--- config.mk ---
export PLATFORM = asap7
export DESIGN_NAME = microcode_issue_queue
export DESIGN_NICKNAME = d
export VERILOG_FILES = /design/src/rtl/microcode_issue_queue.sv
export SDC_FILE = /design/constraint.sdc
export NUM_CORES = 1
export LEC_CHECK = 0
export ABC_AREA = 1
export BUFFER_PORTS_ARGS = -buffer_cell BUFx2_ASAP7_75t_R
export CORE_MARGIN = 1
export CORE_UTILIZATION = 47
export CORNER = WC
export DETAILED_ROUTE_END_ITERATION = 16
export PLACE_DENSITY = 0.7
export SYNTH_ARGS = -nofsm -noshare
export SYNTH_HDL_FRONTEND = slang
export SYNTH_SLANG_ARGS = --single-unit
--- constraint.sdc ---
# times in ps, capacitances in fF
create_clock -name clk -period 469 [get_ports clk]
set_clock_uncertainty 15 [all_clocks]
set_input_delay 70.35 -clock clk [delete_from_list [all_inputs] [get_ports clk]]
set_output_delay 70.35 -clock clk [all_outputs]
set_load 0.5 [all_outputs]
--- src/rtl/microcode_issue_queue.sv ---
// Issue queue of decoded micro-ops between decode and execute, with load-use interlock and flush.
// Optional same-cycle empty-queue bypass is compiled in with MICROCODE_QUEUE_BYPASS_EN.
module microcode_issue_queue #(
    parameter int DEPTH = 4,
    parameter int UOP_W = 32,
    parameter int CNT_W = $clog2(DEPTH + 1)
) (
    input  logic             clk,
    input  logic             reset,
    input  logic             flush,
    input  logic             in_valid,
    output logic             in_ready,
    input  logic [UOP_W-1:0] in_uop,
    output logic             out_valid,
    input  logic             out_ready,
    output logic [UOP_W-1:0] out_uop,
    input  logic             ld_pend_valid,
    input  logic [4:0]       ld_pend_rd,
    output logic [CNT_W-1:0] count,
    output logic             stall_hazard
);
    localparam int PTR_W = (DEPTH > 1) ? $clog2(DEPTH) : 1;

    logic [PTR_W-1:0] r_rd_ptr;
    logic [PTR_W-1:0] r_wr_ptr;
    logic [CNT_W-1:0] r_count;
    logic [UOP_W-1:0] w_entries [DEPTH];
    logic [UOP_W-1:0] w_head;
    logic             w_empty;
    logic             w_full;
    logic             w_head_hazard;
    logic             w_bypass;
    logic             w_push;
    logic             w_pop;

    // x0 is hardwired zero, so a pending load targeting it never blocks issue.
    function automatic logic f_hazard(input logic [UOP_W-1:0] uop,
                                      input logic pend_valid,
                                      input logic [4:0] pend_rd);
        return pend_valid && (pend_rd != 5'd0) &&
               ((pend_rd == uop[UOP_W-1 -: 5]) || (pend_rd == uop[UOP_W-6 -: 5]));
    endfunction

    assign w_empty       = (r_count == '0);
    assign w_full        = (r_count == CNT_W'(DEPTH));
    assign w_head        = w_entries[r_rd_ptr];
    assign w_head_hazard = f_hazard(w_head, ld_pend_valid, ld_pend_rd);

    // Ready never depends on out_ready, so a full queue cannot accept even when draining.
    assign in_ready = !w_full && !flush && !reset;

`ifdef MICROCODE_QUEUE_BYPASS_EN
    assign w_bypass = w_empty && in_valid && in_ready && out_ready &&
                      !f_hazard(in_uop, ld_pend_valid, ld_pend_rd);
    assign out_uop  = w_bypass ? in_uop : w_head;
`else
    assign w_bypass = 1'b0;
    assign out_uop  = w_head;
`endif

    assign out_valid    = w_bypass || (!w_empty && !w_head_hazard && !flush);
    assign stall_hazard = !w_empty && w_head_hazard;
    assign count        = r_count;

    assign w_push = in_valid && in_ready && !w_bypass;
    assign w_pop  = out_valid && out_ready && !w_bypass;

    generate
        for (genvar gi = 0; gi < DEPTH; gi++) begin : g_entry
            logic [UOP_W-1:0] r_entry;
            always_ff @(posedge clk) begin
                if (w_push && (r_wr_ptr == PTR_W'(gi))) begin
                    r_entry <= in_uop;
                end
            end
            assign w_entries[gi] = r_entry;
        end
    endgenerate

    always_ff @(posedge clk) begin
        if (reset || flush) begin
            r_rd_ptr <= '0;
            r_wr_ptr <= '0;
            r_count  <= '0;
        end else begin
            if (w_push) begin
                r_wr_ptr <= r_wr_ptr + PTR_W'(1);
            end
            if (w_pop) begin
                r_rd_ptr <= r_rd_ptr + PTR_W'(1);
            end
            if (w_push && !w_pop) begin
                r_count <= r_count + CNT_W'(1);
            end else if (w_pop && !w_push) begin
                r_count <= r_count - CNT_W'(1);
            end
        end
    end
endmodule
--- asap7_excerpts/config.mk ---
# Some lines of asap7/config.mk
# The design's config.mk overrides what is set with ?=.
export DONT_USE_CELLS          = *x1p*_ASAP7* *xp*_ASAP7*
export DONT_USE_CELLS          += SDF* ICG*
export IO_PLACER_H             ?= M4
export IO_PLACER_V             ?= M5
export PLACE_DENSITY ?= 0.60
export MIN_ROUTING_LAYER       ?= M2
export MIN_CLK_ROUTING_LAYER   ?= M4
export MAX_ROUTING_LAYER       ?= M7
--- asap7_excerpts/tech.lef ---
# Some lines of asap7/lef/asap7_tech_1x_201209.lef
LAYER M1
  TYPE ROUTING ;
  DIRECTION VERTICAL ;
  PITCH 0.036 ;
  WIDTH 0.018 ;
END M1
LAYER M2
  TYPE ROUTING ;
  DIRECTION HORIZONTAL ;
  WIDTH 0.018 ;
  PITCH 0.045 0.036 ;
END M2
LAYER M3
  TYPE ROUTING ;
  DIRECTION VERTICAL ;
  PITCH 0.036 ;
  WIDTH 0.018 ;
END M3
LAYER M4
  TYPE ROUTING ;
  DIRECTION HORIZONTAL ;
  PITCH 0.048 ;
  WIDTH 0.024 ;
END M4
LAYER M5
  TYPE ROUTING ;
  DIRECTION VERTICAL ;
  PITCH 0.048 ;
  WIDTH 0.024 ;
END M5
LAYER M6
  TYPE ROUTING ;
  DIRECTION HORIZONTAL ;
  PITCH 0.064 ;
  WIDTH 0.032 ;
END M6
LAYER M7
  TYPE ROUTING ;
  DIRECTION VERTICAL ;
  PITCH 0.064 ;
  WIDTH 0.032 ;
  TYPE ROUTING ;
  DIRECTION VERTICAL ;
END M7
# Some lines of asap7/lef/asap7sc7p5t_28_R_1x_220121a.lef
SITE asap7sc7p5t
  CLASS CORE ;
  SIZE 0.054 BY 0.270 ;
END asap7sc7p5t
--- asap7_excerpts/setRC.tcl ---
# Some lines of asap7/setRC.tcl
# Resistance in kohm and capacitance in fF, per um of wire. Final timing uses extracted values instead.
set_layer_rc -layer M2 -resistance 4.62311E-02 -capacitance 1.84542E-01
set_layer_rc -layer M3 -resistance 3.63251E-02 -capacitance 1.53955E-01
set_layer_rc -layer M4 -resistance 2.03083E-02 -capacitance 1.89434E-01
set_layer_rc -layer M5 -resistance 1.93005E-02 -capacitance 1.71593E-01
set_layer_rc -layer M6 -resistance 1.18619E-02 -capacitance 1.76146E-01
set_layer_rc -layer M7 -resistance 1.25311E-02 -capacitance 1.47030E-01
set_wire_rc -signal -resistance 3.23151E-02 -capacitance 1.73323E-01
set_wire_rc -clock -resistance 5.13971E-02 -capacitance 1.44549E-01
--- asap7_excerpts/cells.lib ---
/* An excerpt, not the whole library; the values are those that the flow read. Cells: for some kinds
   of gate, the type with the most instances after synthesis of the first run. Some cells of the
   worst setup path after synthesis of the first run are included. Delay tables are given for some
   arcs of that path. Of an arc's conditions, only those that set its delay on the path are kept.
   Further tables are examples, with their first few index points only. All files have the units and
   conditions of the first. Other cells, attributes and tables are omitted. */
/* asap7/lib/NLDM/asap7sc7p5t_AO_RVT_SS_nldm_211120.lib.gz */
library (asap7sc7p5t_AO_RVT_SS_nldm_211120) {
  delay_model : table_lookup;
  capacitive_load_unit (1,ff);
  leakage_power_unit : "1pW";
  time_unit : "1ps";
  voltage_unit : "1V";
  nom_temperature : 100;
  nom_voltage : 0.63;
  operating_conditions (PVT_0P63V_100C) {
    process : 1;
    temperature : 100;
    voltage : 0.63;
  }
  lu_table_template (delay_template_7x7_x1) {
    variable_1 : input_net_transition;
    variable_2 : total_output_net_capacitance;
  }
  cell (AO21x1_ASAP7_75t_R) {
    area : 0.08748;
    leakage_power () {
      value : 1595.57;
    }
    pin (Y) {
      direction : output;
      function : "(A1 * A2) + (B)";
    }
    pin (A1) {
      direction : input;
      capacitance : 0.514506;
      rise_capacitance : 0.514506;
      fall_capacitance : 0.50706;
    }
    pin (A2) {
      direction : input;
      capacitance : 0.528252;
      rise_capacitance : 0.528014;
      fall_capacitance : 0.528252;
    }
    pin (B) {
      direction : input;
      capacitance : 0.529141;
      rise_capacitance : 0.525341;
      fall_capacitance : 0.529141;
    }
  }
  cell (AOI21x1_ASAP7_75t_R) {
    area : 0.11664;
    pin (Y) {
      direction : output;
      function : "(!A1 * !B) + (!A2 * !B)";
      timing () {
        related_pin : "B";
        timing_sense : negative_unate;
        timing_type : combinational;
        when : "(A1 * !A2)";
        cell_rise (delay_template_7x7_x1) {
          index_1 ("5, 10, 20, 40, 80, 160, 320");
          index_2 ("0.36, 0.72, 1.44, 2.88, 5.76, 11.52, 23.04");
          values ( \
            "12.7283, 15.146, 19.8562, 29.1023, 47.4111, 83.8864, 156.739", \
            "14.0341, 16.4854, 21.2389, 30.6509, 48.9096, 85.3163, 158.189", \
            "17.0664, 19.4792, 24.1901, 33.5064, 51.896, 88.2735, 161.183", \
            "21.4104, 24.5949, 30.3571, 39.7861, 58.305, 94.8436, 167.674", \
            "26.7855, 31.1011, 38.696, 51.1951, 71.2068, 107.711, 180.429", \
            "33.5176, 39.1619, 48.9716, 65.8487, 92.5095, 132.828, 206.324", \
            "41.4762, 48.7961, 61.6573, 83.9761, 119.51, 174.22, 258.916" \
          );
        }
      }
    }
    pin (A1) {
      direction : input;
      capacitance : 1.02945;
      rise_capacitance : 1.02081;
      fall_capacitance : 1.02945;
    }
    pin (A2) {
      direction : input;
      capacitance : 0.885352;
      rise_capacitance : 0.885352;
      fall_capacitance : 0.883103;
    }
    pin (B) {
      direction : input;
      capacitance : 1.06635;
      rise_capacitance : 1.06635;
      fall_capacitance : 1.06424;
    }
  }
}
/* asap7/lib/NLDM/asap7sc7p5t_OA_RVT_SS_nldm_211120.lib.gz */
library (asap7sc7p5t_OA_RVT_SS_nldm_211120) {
  lu_table_template (delay_template_7x7_x1) {
    variable_1 : input_net_transition;
    variable_2 : total_output_net_capacitance;
  }
  cell (OAI21x1_ASAP7_75t_R) {
    area : 0.11664;
    pin (Y) {
      direction : output;
      function : "(!A1 * !A2) + (!B)";
      timing () {
        related_pin : "A1";
        timing_sense : negative_unate;
        timing_type : combinational;
        cell_fall (delay_template_7x7_x1) {
          index_1 ("5, 10, 20, 40, 80, 160, 320");
          index_2 ("0.72, 1.44, 2.88, 5.76, 11.52, 23.04, 46.08");
          values ( \
            "10.7625, 14.0003, 20.3536, 32.9316, 58.0303, 108.173, 208.434", \
            "12.0554, 15.3365, 21.7456, 34.3535, 59.4565, 109.616, 209.887", \
            "14.4147, 17.9204, 24.3574, 37.0268, 62.2047, 112.372, 212.595", \
            "17.9391, 22.0894, 29.4123, 42.3568, 67.5714, 117.476, 217.801", \
            "23.0167, 28.4098, 37.3755, 52.2025, 78.2571, 128.292, 228.581", \
            "29.6326, 37.0388, 48.958, 67.7813, 97.8503, 150.134, 250.372", \
            "37.9143, 48.3251, 64.6455, 89.9423, 128.052, 189.172, 294.402" \
          );
        }
      }
    }
    pin (A1) {
      direction : input;
      capacitance : 1.02824;
      rise_capacitance : 1.02824;
      fall_capacitance : 1.01848;
    }
    pin (A2) {
      direction : input;
      capacitance : 0.874367;
      rise_capacitance : 0.874367;
      fall_capacitance : 0.872499;
    }
    pin (B) {
      direction : input;
      capacitance : 1.16756;
      rise_capacitance : 1.16664;
      fall_capacitance : 1.16756;
    }
  }
}
/* asap7/lib/NLDM/asap7sc7p5t_SEQ_RVT_SS_nldm_220123.lib */
library (asap7sc7p5t_SEQ_RVT_SS_nldm_220123) {
  power_lut_template (passive_power_template_7x1) {
    variable_1 : input_transition_time;
  }
  cell (DFFHQNx1_ASAP7_75t_R) {
    area : 0.2916;
    leakage_power () {
      value : 3148.24;
    }
    pin (QN) {
      direction : output;
      function : "IQN";
    }
    pin (CLK) {
      direction : input;
      capacitance : 0.446638;
      rise_capacitance : 0.446567;
      fall_capacitance : 0.446638;
      internal_power () {
        when : "(!D * !QN)";
        fall_power (passive_power_template_7x1) {
          index_1 ("5, 10");
          values ( \
            "0.451302, 0.449199" \
          );
        }
      }
    }
    pin (D) {
      direction : input;
      capacitance : 0.524726;
      rise_capacitance : 0.524726;
      fall_capacitance : 0.518657;
    }
    ff (IQN,IQNN) {
      clocked_on : "CLK";
      next_state : "!D";
    }
  }
}
/* asap7/lib/NLDM/asap7sc7p5t_SIMPLE_RVT_SS_nldm_211120.lib.gz */
library (asap7sc7p5t_SIMPLE_RVT_SS_nldm_211120) {
  lu_table_template (delay_template_7x7_x1) {
    variable_1 : input_net_transition;
    variable_2 : total_output_net_capacitance;
  }
  cell (NAND2x1_ASAP7_75t_R) {
    area : 0.08748;
    leakage_power () {
      value : 1019.9;
    }
    pin (Y) {
      direction : output;
      function : "(!A) + (!B)";
    }
    pin (A) {
      direction : input;
      capacitance : 0.924899;
      rise_capacitance : 0.924899;
      fall_capacitance : 0.89242;
    }
    pin (B) {
      direction : input;
      capacitance : 0.924444;
      rise_capacitance : 0.924352;
      fall_capacitance : 0.924444;
    }
  }
  cell (NOR2x1_ASAP7_75t_R) {
    area : 0.08748;
    leakage_power () {
      value : 1352.53;
    }
    pin (Y) {
      direction : output;
      function : "(!A * !B)";
      timing () {
        related_pin : "B";
        timing_sense : negative_unate;
        timing_type : combinational;
        cell_rise (delay_template_7x7_x1) {
          index_1 ("5, 10, 20, 40, 80, 160, 320");
          index_2 ("0.72, 1.44, 2.88, 5.76, 11.52, 23.04, 46.08");
          values ( \
            "12.1889, 16.9342, 26.1668, 44.5129, 81.1016, 154.208, 300.317", \
            "13.4956, 18.2622, 27.5688, 45.9378, 82.7083, 155.675, 301.895", \
            "16.5138, 21.2471, 30.6211, 48.9933, 85.4895, 158.619, 304.702", \
            "20.4932, 26.8619, 36.9603, 55.316, 91.9271, 164.929, 310.919", \
            "25.4163, 33.7926, 47.462, 68.3238, 104.858, 177.894, 323.032", \
            "30.898, 42.3245, 60.5409, 88.2329, 130.883, 203.894, 349.498", \
            "36.5327, 51.5052, 75.9461, 112.316, 169.817, 256.109, 400.973" \
          );
        }
      }
    }
    pin (A) {
      direction : input;
      capacitance : 0.940205;
      rise_capacitance : 0.913092;
      fall_capacitance : 0.940205;
    }
    pin (B) {
      direction : input;
      capacitance : 0.955654;
      rise_capacitance : 0.955654;
      fall_capacitance : 0.953931;
    }
  }
}
Use of the excerpt's cells after synthesis of the first run:

Instances and area
* AO21x1: number 225, area 19.683 um^2
* NOR2x1: number 170, area 14.872 um^2
* DFFHQNx1: number 135, area 39.366 um^2
* NAND2x1: number 50, area 4.374 um^2
* OAI21x1: number 37, area 4.316 um^2
* AOI21x1: number 19, area 2.216 um^2
* types not in the excerpt (22): number 150, area 13.093 um^2
* all cells: number 786, area 97.919 um^2

Cell delays on the worst setup path before layout of the first run:

No wires, ideal clock.

* path kind: register -> register
* clock arrival at the launching flip-flop: 0.0 ps

Arc by arc
* DFFHQNx1: timing arc CLK -> QN, edges rise -> fall, slew at the input 0.0 ps, fanout 1, output load 2.17 fF, arc delay 82.1 ps, arrival at the output 82.1 ps
* BUFx12f: timing arc A -> Y, edges fall -> fall, slew at the input 47.7 ps, fanout 8, output load 13.81 fF, arc delay 42.6 ps, arrival at the output 124.7 ps
* BUFx12f: timing arc A -> Y, edges fall -> fall, slew at the input 20.9 ps, fanout 10, output load 12.27 fF, arc delay 33.2 ps, arrival at the output 157.9 ps
* NAND2x2: timing arc A -> Y, edges fall -> rise, slew at the input 18.6 ps, fanout 2, output load 1.60 fF, arc delay 20.2 ps, arrival at the output 178.1 ps
* INVx1: timing arc A -> Y, edges rise -> fall, slew at the input 23.0 ps, fanout 1, output load 0.95 fF, arc delay 15.4 ps, arrival at the output 193.5 ps
* NOR2x1: timing arc B -> Y, edges fall -> rise, slew at the input 15.6 ps, fanout 2, output load 1.94 fF, arc delay 23.2 ps, arrival at the output 216.7 ps
* OAI21x1: timing arc A1 -> Y, edges rise -> fall, slew at the input 35.1 ps, fanout 1, output load 0.89 fF, arc delay 18.0 ps, arrival at the output 234.8 ps
* NAND2x1: timing arc A -> Y, edges fall -> rise, slew at the input 19.8 ps, fanout 1, output load 0.91 fF, arc delay 21.5 ps, arrival at the output 256.3 ps
* NOR2x1: timing arc A -> Y, edges rise -> fall, slew at the input 24.9 ps, fanout 1, output load 1.13 fF, arc delay 21.2 ps, arrival at the output 277.4 ps
* NAND3x1: timing arc B -> Y, edges fall -> rise, slew at the input 21.7 ps, fanout 1, output load 0.89 fF, arc delay 24.5 ps, arrival at the output 302.0 ps
* AOI21x1: timing arc A2 -> Y, edges rise -> fall, slew at the input 33.3 ps, fanout 3, output load 3.68 fF, arc delay 31.4 ps, arrival at the output 333.4 ps
* NOR2x2: timing arc B -> Y, edges fall -> rise, slew at the input 44.8 ps, fanout 3, output load 2.31 fF, arc delay 25.3 ps, arrival at the output 358.7 ps
* NAND2x1: timing arc B -> Y, edges rise -> fall, slew at the input 32.2 ps, fanout 2, output load 1.88 fF, arc delay 22.8 ps, arrival at the output 381.5 ps
* NOR2x1: timing arc B -> Y, edges fall -> rise, slew at the input 26.6 ps, fanout 2, output load 1.46 fF, arc delay 23.3 ps, arrival at the output 404.8 ps
* INVx1: timing arc A -> Y, edges rise -> fall, slew at the input 32.4 ps, fanout 2, output load 1.06 fF, arc delay 18.5 ps, arrival at the output 423.3 ps
* AO21x1: timing arc A1 -> Y, edges fall -> fall, slew at the input 18.9 ps, fanout 1, output load 1.06 fF, arc delay 35.9 ps, arrival at the output 459.1 ps
* AOI21x1: timing arc B -> Y, edges fall -> rise, slew at the input 18.8 ps, fanout 1, output load 0.52 fF, arc delay 17.8 ps, arrival at the output 476.9 ps

* arrival: 476.9 ps
* required time: 424.0 ps
* setup slack: -52.9 ps

==> results of run 1 <==
cell usage in the layout (no fill, tap or decap), types with 2 or more instances in the layout:
cell / count
OA21x2: 3
BUFx10: 18
AO21x1: 225
INVx1: 37
BUFx4f: 3
BUFx24: 2
DFFHQNx1: 133
NOR3x1: 2
BUFx3: 46
BUFx2: 176
NOR2x2: 9
BUFx12f: 7
NAND2x2: 11
INVx5: 5
AND2x2: 7
OAI21x1: 37
AOI21x1: 19
BUFx4: 2
OR2x2: 14
AND3x1: 5
INVx2: 11
NAND3x1: 3
NOR2x1: 166
INVx6: 2
NAND2x1: 45
BUFx6f: 18
worst paths after layout:
kind                                from                endpoint  slack (ps)  cells past startpoint
hold / removal                     reset                count[2]          11                      5
hold reg to reg   g_entry[1].r_entry[19]  g_entry[1].r_entry[19]          89                      2
setup / recovery             r_rd_ptr[1]            stall_hazard        -213                     12
setup reg to reg             r_rd_ptr[1]                count[2]        -144                     16
what timing repair did:
item / CTS / global route
endpoints found under the setup margin: 39 / 39
gates cloned: 3 / 1
resized for setup: 37 / 56
setup buffers: 5 / 7
hold buffers: 66 / 1
pin swaps: 9 / 22
endpoints found under the hold margin: 129 / 1
report_power, final:
part	internal, mW	switching, mW	total (mW)
logic	0.0921	0.0638	0.157
registers	0.310	0.0174	0.327
clock network	0.176	0.116	0.292
total	0.578	0.197	0.776
cell type report:
class	count	area, µm²	area share, %
clock buffers	22	4.72	3.80
clock inverters	9	1.14	0.916
inverters	50	2.49	2.01
multi-input cells	551	51.6	41.6
flip-flops and latches	135	39.4	31.7
well taps	106	3.09	2.49
repair buffers	250	21.7	17.5
state kept, by name, summed over array words and instances, names as in the netlist:
| name | count |
|---|---|
| r_rd_ptr | 2 |
| count | 3 |
| r_wr_ptr | 2 |
| g_entry.r_entry | 128 |
per-layer routing:
layer | vias up | part of all wire [%] | routed length [µm]
M7 | - | 0 | 0
M6 | 0 | 0 | 0
M5 | 0 | 2.6 | 48
M4 | 55 | 8.3 | 154
M3 | 284 | 49 | 903
M2 | 3660 | 41 | 754
M1 | 3006 | - | -
through the flow:
step	util (%)	setup slack [ps]	TNS, ps	area (µm²)
floorplan	-	-50.0	-222	98.2
global placement	53.4	-101	-1752	110
detailed placement	53.4	-105	-1771	110
CTS	59.5	-214	-5053	122
global route	60.4	-239	-5151	124
finish	60.4	-213	-4361	124
critical path: stages (launching register included):
cell and delay (ps):
DFFHQNx3 122, BUFx12f 43, BUFx6f 34, OR2x2 37
AOI21x1 19, OAI21x1 18, NAND2x1 23, NOR2x1 23
NAND3x1 24, AOI21x1 34, BUFx3 37, OA21x2 24
BUFx2 28
kinds of logic after synthesis:
| family | Yosys count |
|---|---|
| flip-flops | 135 |
| buffers and inverters | 100 |
| AO/OA/AOI/OAI | 286 |
| AND/OR/NAND/NOR | 264 |
| XOR/XNOR | 1 |
==> metrics, run 1 <==
status complete, but fails checks; failing checks setup timing; final hold violations 0; Clock Path Buffers 2; compound-gate portion of the synthesized area 27.4%; Startpoint Class register; IO Count 81; Power Density 6250 nW/µm²; synthesized flop and latch total 135; M3 Track Usage GR 17.9%; Post-Layout Cell Count 1123; core area 206 µm²; Synth Area per Inst 0.125 µm²; DRC errors left 0; first drt pass iteration count 4; global-route M4 utilization 2.91%; Global Route Usage Sum 8.77%; Final ANT Viol Nets 0; Critical Path RT 384 ps; most common cell in the netlist AO21x1; syn nets 829; RSZ-0062 raised after global routing yes; HPWL Detailed 1240 µm; slew margin rel. 53.8%; vias in the first global route 6942; Finish-stage setup viols 39; final setup margin -213 ps; CTS tree done; XOR/XNOR Fraction of Synth Area 0.179%; crit path kind register to output port; Core Rows 53; Yosys warning total 1; grt ovf 0; initial DRC count 98; Die Width 16.4 µm; WHS 11.0 ps; H-tree depth 4; post-synthesis adder-cell area fraction 0%; area leader, netlist DFFHQNx1; post-DR wirelength/cell 1.66 µm; via count 7005; Worst Max-Slew Pin Slew 148 ps; Simple-Gate Fraction of Synth Area 24.6%; fin. max-slew vios 0; fmax 1470 MHz; Max-Cap Viols 0; Crit Path Max Fanout 8; Final Wtd Congestion 0.551; largest cells by area after synthesis DFFHQNx1 40%, AO21x1 20%, NOR2x1 15%; Synth top area share 40.2%; Die Span Y 16.4 µm; Clock Latency Late Sink 123 ps; layout cell share with drive strength beyond 1 33.5%; Post-Syn Area 97.9 µm²; CTS root buffer BUFx4; final antenna diode count 0; Clock transition at path regs 23 ps; nets 1048; HP Class primary input to register; fin crit share 145%; placed insts 1012; die area 270 µm²; area delta synth->final 26.8%; Crit. End Element output port; synth cell count leaders 225 x AO21x1, 170 x NOR2x1, 135 x DFFHQNx1; Seq/Total Area, Yosys 40.2%; main combinational cell family by area after synthesis compound AO/OA/AOI/OAI gates; Fillers 1136; clock sink count 135; Num CTS Buffers 17; initial core utilization 47.6%; Port Buffers 80; M2 usage 19.7%; Pwr Total 0.776 mW; largest net degree at the start of global routing 42; Via-to-Cell Ratio 6.24; post-synth cell types 28; ys async rst share 0%; Gate Count Post-Synth 786; most crowded layer after global routing M2; Arr. time, crit path 597 ps; Max IR drop VDD 0.00243 V; dominant synthesized flop cell DFFHQNx1; minimum clock period 682 ps; first-pass GRT wire length 3080 µm; Lkg Pwr 1710 nW; drt total wl 1860 µm
Power figures use the tool's default switching activity.
==> run 2: changes to the inputs <==
CELL_PAD_IN_SITES_DETAIL_PLACEMENT = 1   (was default)
CELL_PAD_IN_SITES_GLOBAL_PLACEMENT = 1   (was default)
CORE_UTILIZATION = 35   (was 47)
PLACE_DENSITY = default   (was 0.7)
PLACE_DENSITY_LB_ADDON = 0.1   (was default)
==> run 2 against run 1 <==
Against the previous run: the flow still finishes with violations (setup timing); utilization decreased by 13 points; register-to-register slack got worse by 5 ps; worst hold slack got worse by 1.3 ps; first-iteration DRC count increased by 10%; sequential share of layout area decreased by 1.3 points; largest power group is now the clock network; critical endpoint is now out_valid.
==> metrics, run 2 (synthesis gave the netlist of run 1 again) <==
fmax 1500 MHz; final setup margin -196 ps; minimum clock period 665 ps; Global Route Usage Sum 8.52%; Core Rows 61; commonest non-fill, non-tap cell in the layout AO21x1; core area 275 µm²; placed insts 1031; fin. max-slew vios 0; status complete, but fails checks; Lkg Pwr 1870 nW; Clock Path Buffers 2; Via-to-Cell Ratio 6.51; final hold violations 0; Largest register FFs 128; largest net degree at the start of global routing 40; M4 WL post-DR 140 µm; Critical Path RT 384 ps; CTS tree done; Biggest register g_entry.r_entry; Worst Max-Slew Pin Slew 97.8 ps; final antenna diode count 0; M3 routed wirelength 1240 µm; slew margin rel. 69.4%; Clock transition at path regs 25 ps; die area 351 µm²; vias in the first global route 7611; crit path kind register to output port; Final ANT Viol Nets 0; DRC errors left 0; Finish-stage setup viols 39; commonest non-fill, non-tap cells in the layout 225 x AO21x1, 179 x BUFx2, 164 x NOR2x1; post-DR wirelength/cell 2.14 µm; clock sink count 135; HP Class primary input to register; Die Width 18.7 µm; layout cell share with drive strength beyond 1 34.7%; initial core utilization 35.6%; Max IR drop VDD 0.00227 V; first drt pass iteration count 2; Power Density 6370 nW/µm²; nets 1061; Die Span Y 18.7 µm; Arr. time, crit path 580 ps; final core occ 47.2%; first-pass GRT wire length 3780 µm; failing checks setup timing; initial DRC count 108; Crit Path Max Fanout 6; Post-Layout Cell Count 1153; grt ovf 0; Num CTS Buffers 17; drt total wl 2470 µm; area delta synth->final 32.4%; Startpoint Class register; M2 wire length 1030 µm; Crit. End Element output port; multi-input logic area 51.9 µm²; Final Wtd Congestion 0.532; IO Count 81; via count 7502; H-tree depth 4; Clock Latency Late Sink 124 ps; Fillers 1816; Max-Cap Viols 0; CTS root buffer BUFx4; RSZ-0062 raised after global routing yes; storage element area 39.4 µm²; HPWL Detailed 1560 µm; fin crit share 142%; Port Buffers 80
[run 2: cell count changes in the layout (fill, tap and decap cells not counted), sizes merged]
cell / previous run / this run
BUF: 272 / 284
CKINVDC: 1 / 6
INV: 58 / 55
[run 2: layout make-up]
cell class,count,area share (%)
multi-input combinational,551,40.0
inverter,50,1.96
clock inverter,10,1.89
clock buffer,22,4.10
tap,122,2.74
timing repair inverter,1,0.112
timing repair buffer,262,18.7
sequential,135,30.4
[run 2: layer usage]
metal | vias up | part of all wire, % | GRT usage, %
M7 | - | 0 | 0
M6 | 0 | 0 | 0
M5 | 0 | 2.3 | 1.90
M4 | 65 | 5.7 | 2.09
M3 | 248 | 50 | 18.4
M2 | 4157 | 42 | 18.8
M1 | 3032 | - | -
[run 2: power by group]
part / switching (mW) / internal [mW] / total [mW] / leakage (nW)
clock: 0.131 / 0.205 / 0.336 / 136
combinational: 0.0670 / 0.0936 / 0.162 / 1300
sequential: 0.0179 / 0.309 / 0.328 / 437
[run 2: metrics by stage]
stage | total power [mW] | setup WS [ps] | hold slack [ps] | area [µm²] | TNS [ps]
6_report | 0.826 | -196 | 9.72 | 130 | -4898
5_1_grt | 0.849 | -219 | 9.04 | 130 | -5632
4_1_cts | 0.827 | -207 | 7.94 | 127 | -4334
3_5_place_dp | 0.483 | -108 | 90.2 | 110 | -1963
3_3_place_gp | 0.480 | -96.2 | 89.7 | 110 | -1826
2_1_floorplan | 0.437 | -50.0 | 68.1 | 98.2 | -222
[run 2: what timing repair did]
| item | in CTS | in global routing |
|---|---|---|
| setup buffers | 9 | 9 |
| endpoints found under the hold margin | 129 | 0 |
| gates resized for setup | 84 | 65 |
| hold buffers | 65 | 0 |
| pin swaps | 16 | 20 |
| setup endpoints to repair | 39 | 87 |
| cloned | 8 | 5 |
[run 2: final timing paths]
path / start / to / slack (ps) / cells past startpoint
worst max-delay path: r_rd_ptr[1] / out_valid / -196 / 12
worst min-delay path: reset / r_wr_ptr[0] / 10 / 4
worst max register to register: r_rd_ptr[1] / count[2] / -149 / 16
worst min register to register: g_entry[1].r_entry[18] / g_entry[1].r_entry[18] / 91 / 2
[run 2: critical path, stage by stage (launching register included)]
cell      delay [ps]
DFFHQNx3         118
BUFx6f            44
BUFx6f            34
OAI21x1           27
NOR2x2            24
OAI21x1           22
NAND2x1           18
NOR2x1            25
NAND3x1           20
AOI21x1           40
NOR2x2            25
BUFx3             31
BUFx3             25
==> run 3: changes to the inputs <==
CORE_UTILIZATION = 50   (was 35)
PLACE_DENSITY = 0.94   (was default)
PLACE_DENSITY_LB_ADDON = default   (was 0.1)
clock period = 810 ps   (was 469 ps; I/O delays follow)
==> run 3 against run 2 <==
Against the previous run: largest cell class unchanged; worst setup slack improved by 240 ps; the run now ends clean; highest routed layer unchanged; non-clock buffer count fell by 164; sequential share of layout area rose by 5.3 points; clock power fell by 53%.
==> metrics, run 3 (synthesis gave the netlist of run 1 again) <==
status complete, no violations; first-pass GRT wire length 3180 µm; Core Rows 51; Max IR drop VDD 0.00149 V; Fillers 1371; final antenna diode count 0; Final Wtd Congestion 0.547; grt ovf 0; Clock Latency Late Sink 125 ps; sequential share of power 44.8%; die area 256 µm²; via count 6666; Fin Setup TNS 0 ps; commonest non-fill, non-tap cell in the layout AO21x1; commonest non-fill, non-tap cells in the layout 225 x AO21x1, 170 x NOR2x1, 133 x DFFHQNx1; final core occ 57.6%; Worst Max-Slew Pin Slew 223 ps; Via-to-Cell Ratio 6.89; area delta synth->final 12.8%; first drt pass iteration count 4; fin crit share 94.8%; Finish-stage setup viols 0; Clock power frac 37.3%; M2 wire length 784 µm; WHS 17.2 ps; Biggest register g_entry.r_entry; drt total wl 1940 µm; placed insts 931; Clock Path Buffers 2; core area 192 µm²; M3 routed wirelength 961 µm; Die Span Y 16.0 µm; DR top layer M5; Lkg Pwr 1330 nW; H-tree depth 4; internal power 0.301 mW; Power Density 3850 nW/µm²; largest net degree at the start of global routing 56; fin area 110 µm²; Pwr Total 0.426 mW; RSZ-0062 raised after global routing no; post-DR wirelength/cell 2.00 µm; DRC errors left 0; Startpoint Class register; vias in the first global route 6605; HP Class primary input to register; Crit Path Max Fanout 41; CTS root buffer BUFx4; fin. max-slew vios 0; initial core utilization 51.0%; Switching Power 0.123 mW; slew margin rel. 30.2%; Largest register FFs 128; IO Count 81; Num CTS Buffers 17; CTS tree done; Critical Path RT 674 ps; Crit. End Element output port; minimum clock period 768 ps; clock sink count 135; Global Route Usage Sum 9.48%; nets 896; Port Buffers 80; final setup margin 41.7 ps; dpl ws 154 ps; HPWL Detailed 1250 µm; Max-Cap Viols 0; combinational share of power 17.9%; Die Width 16.0 µm; placed cell area 103 µm²; layout cell share with drive strength beyond 1 19.9%; Clock transition at path regs 27 ps; initial DRC count 157; Arr. time, crit path 632 ps; Final ANT Viol Nets 0; crit path kind register to output port; Post-Layout Cell Count 968; Switching Fraction 29.0%; final hold violations 0; M4 WL post-DR 136 µm; fmax 1300 MHz
[run 3: cell type report]
cell class                 instances  area (µm²)  area share (%)
clock buffer                      17        3.37            3.05
clock inverter                    15        3.62            3.27
inverter                          50        2.36            2.14
multi-input combinational        551        51.1            46.3
sequential                       135        39.4            35.7
tap                              102        2.97            2.69
timing repair buffer              98        7.58            6.87
[run 3: worst paths after layout]
| check | from | slack (ps) | cells after the start | to |
|---|---|---|---|---|
| setup reg to reg | r_rd_ptr[0] | 172 | 14 | r_rd_ptr[1] |
| hold / removal | in_uop[4] | 17 | 2 | g_entry[3].r_entry[4] |
| hold reg to reg | g_entry[3].r_entry[2] | 90 | 2 | g_entry[3].r_entry[2] |
| setup / recovery | r_rd_ptr[0] | 42 | 10 | stall_hazard |
[run 3: power by group through the flow]
| stage | combinational [mW] | clock, mW | sequential (mW) |
|---|---|---|---|
| after floorplan | 0.0584 | 0 | 0.194 |
| after global placement | 0.0749 | 0 | 0.195 |
| after detailed placement | 0.0762 | 0 | 0.195 |
| after CTS | 0.0771 | 0.160 | 0.191 |
| after global routing | 0.0811 | 0.166 | 0.191 |
| final | 0.0762 | 0.159 | 0.191 |
[run 3: what timing repair did]
| action | 4_1_cts | 5_1_grt |
|---|---|---|
| setup buffers | 0 | 5 |
| hold endpoints to repair | 0 | 0 |
| hold buffers | 0 | 0 |
| gates resized for setup | 0 | 0 |
| endpoints found under the setup margin | 0 | 2 |
[run 3: routing by layer]
metal  GRT usage [%]  vias up
M2              20.8     3633
M6                 0        0
M1                 -     2702
M7                 0        -
M5              2.84        0
M3              19.6      268
M4              2.84       63
[run 3: critical path, stage by stage, from the launching register on]
cell	delay (ps)
DFFHQNx2	94
BUFx3	120
OAI21x1	47
NOR2x1	34
OAI21x1	21
NAND2x1	24
NOR2x1	21
NAND3x1	28
AOI21x1	39
OA21x2	39
BUFx2	29
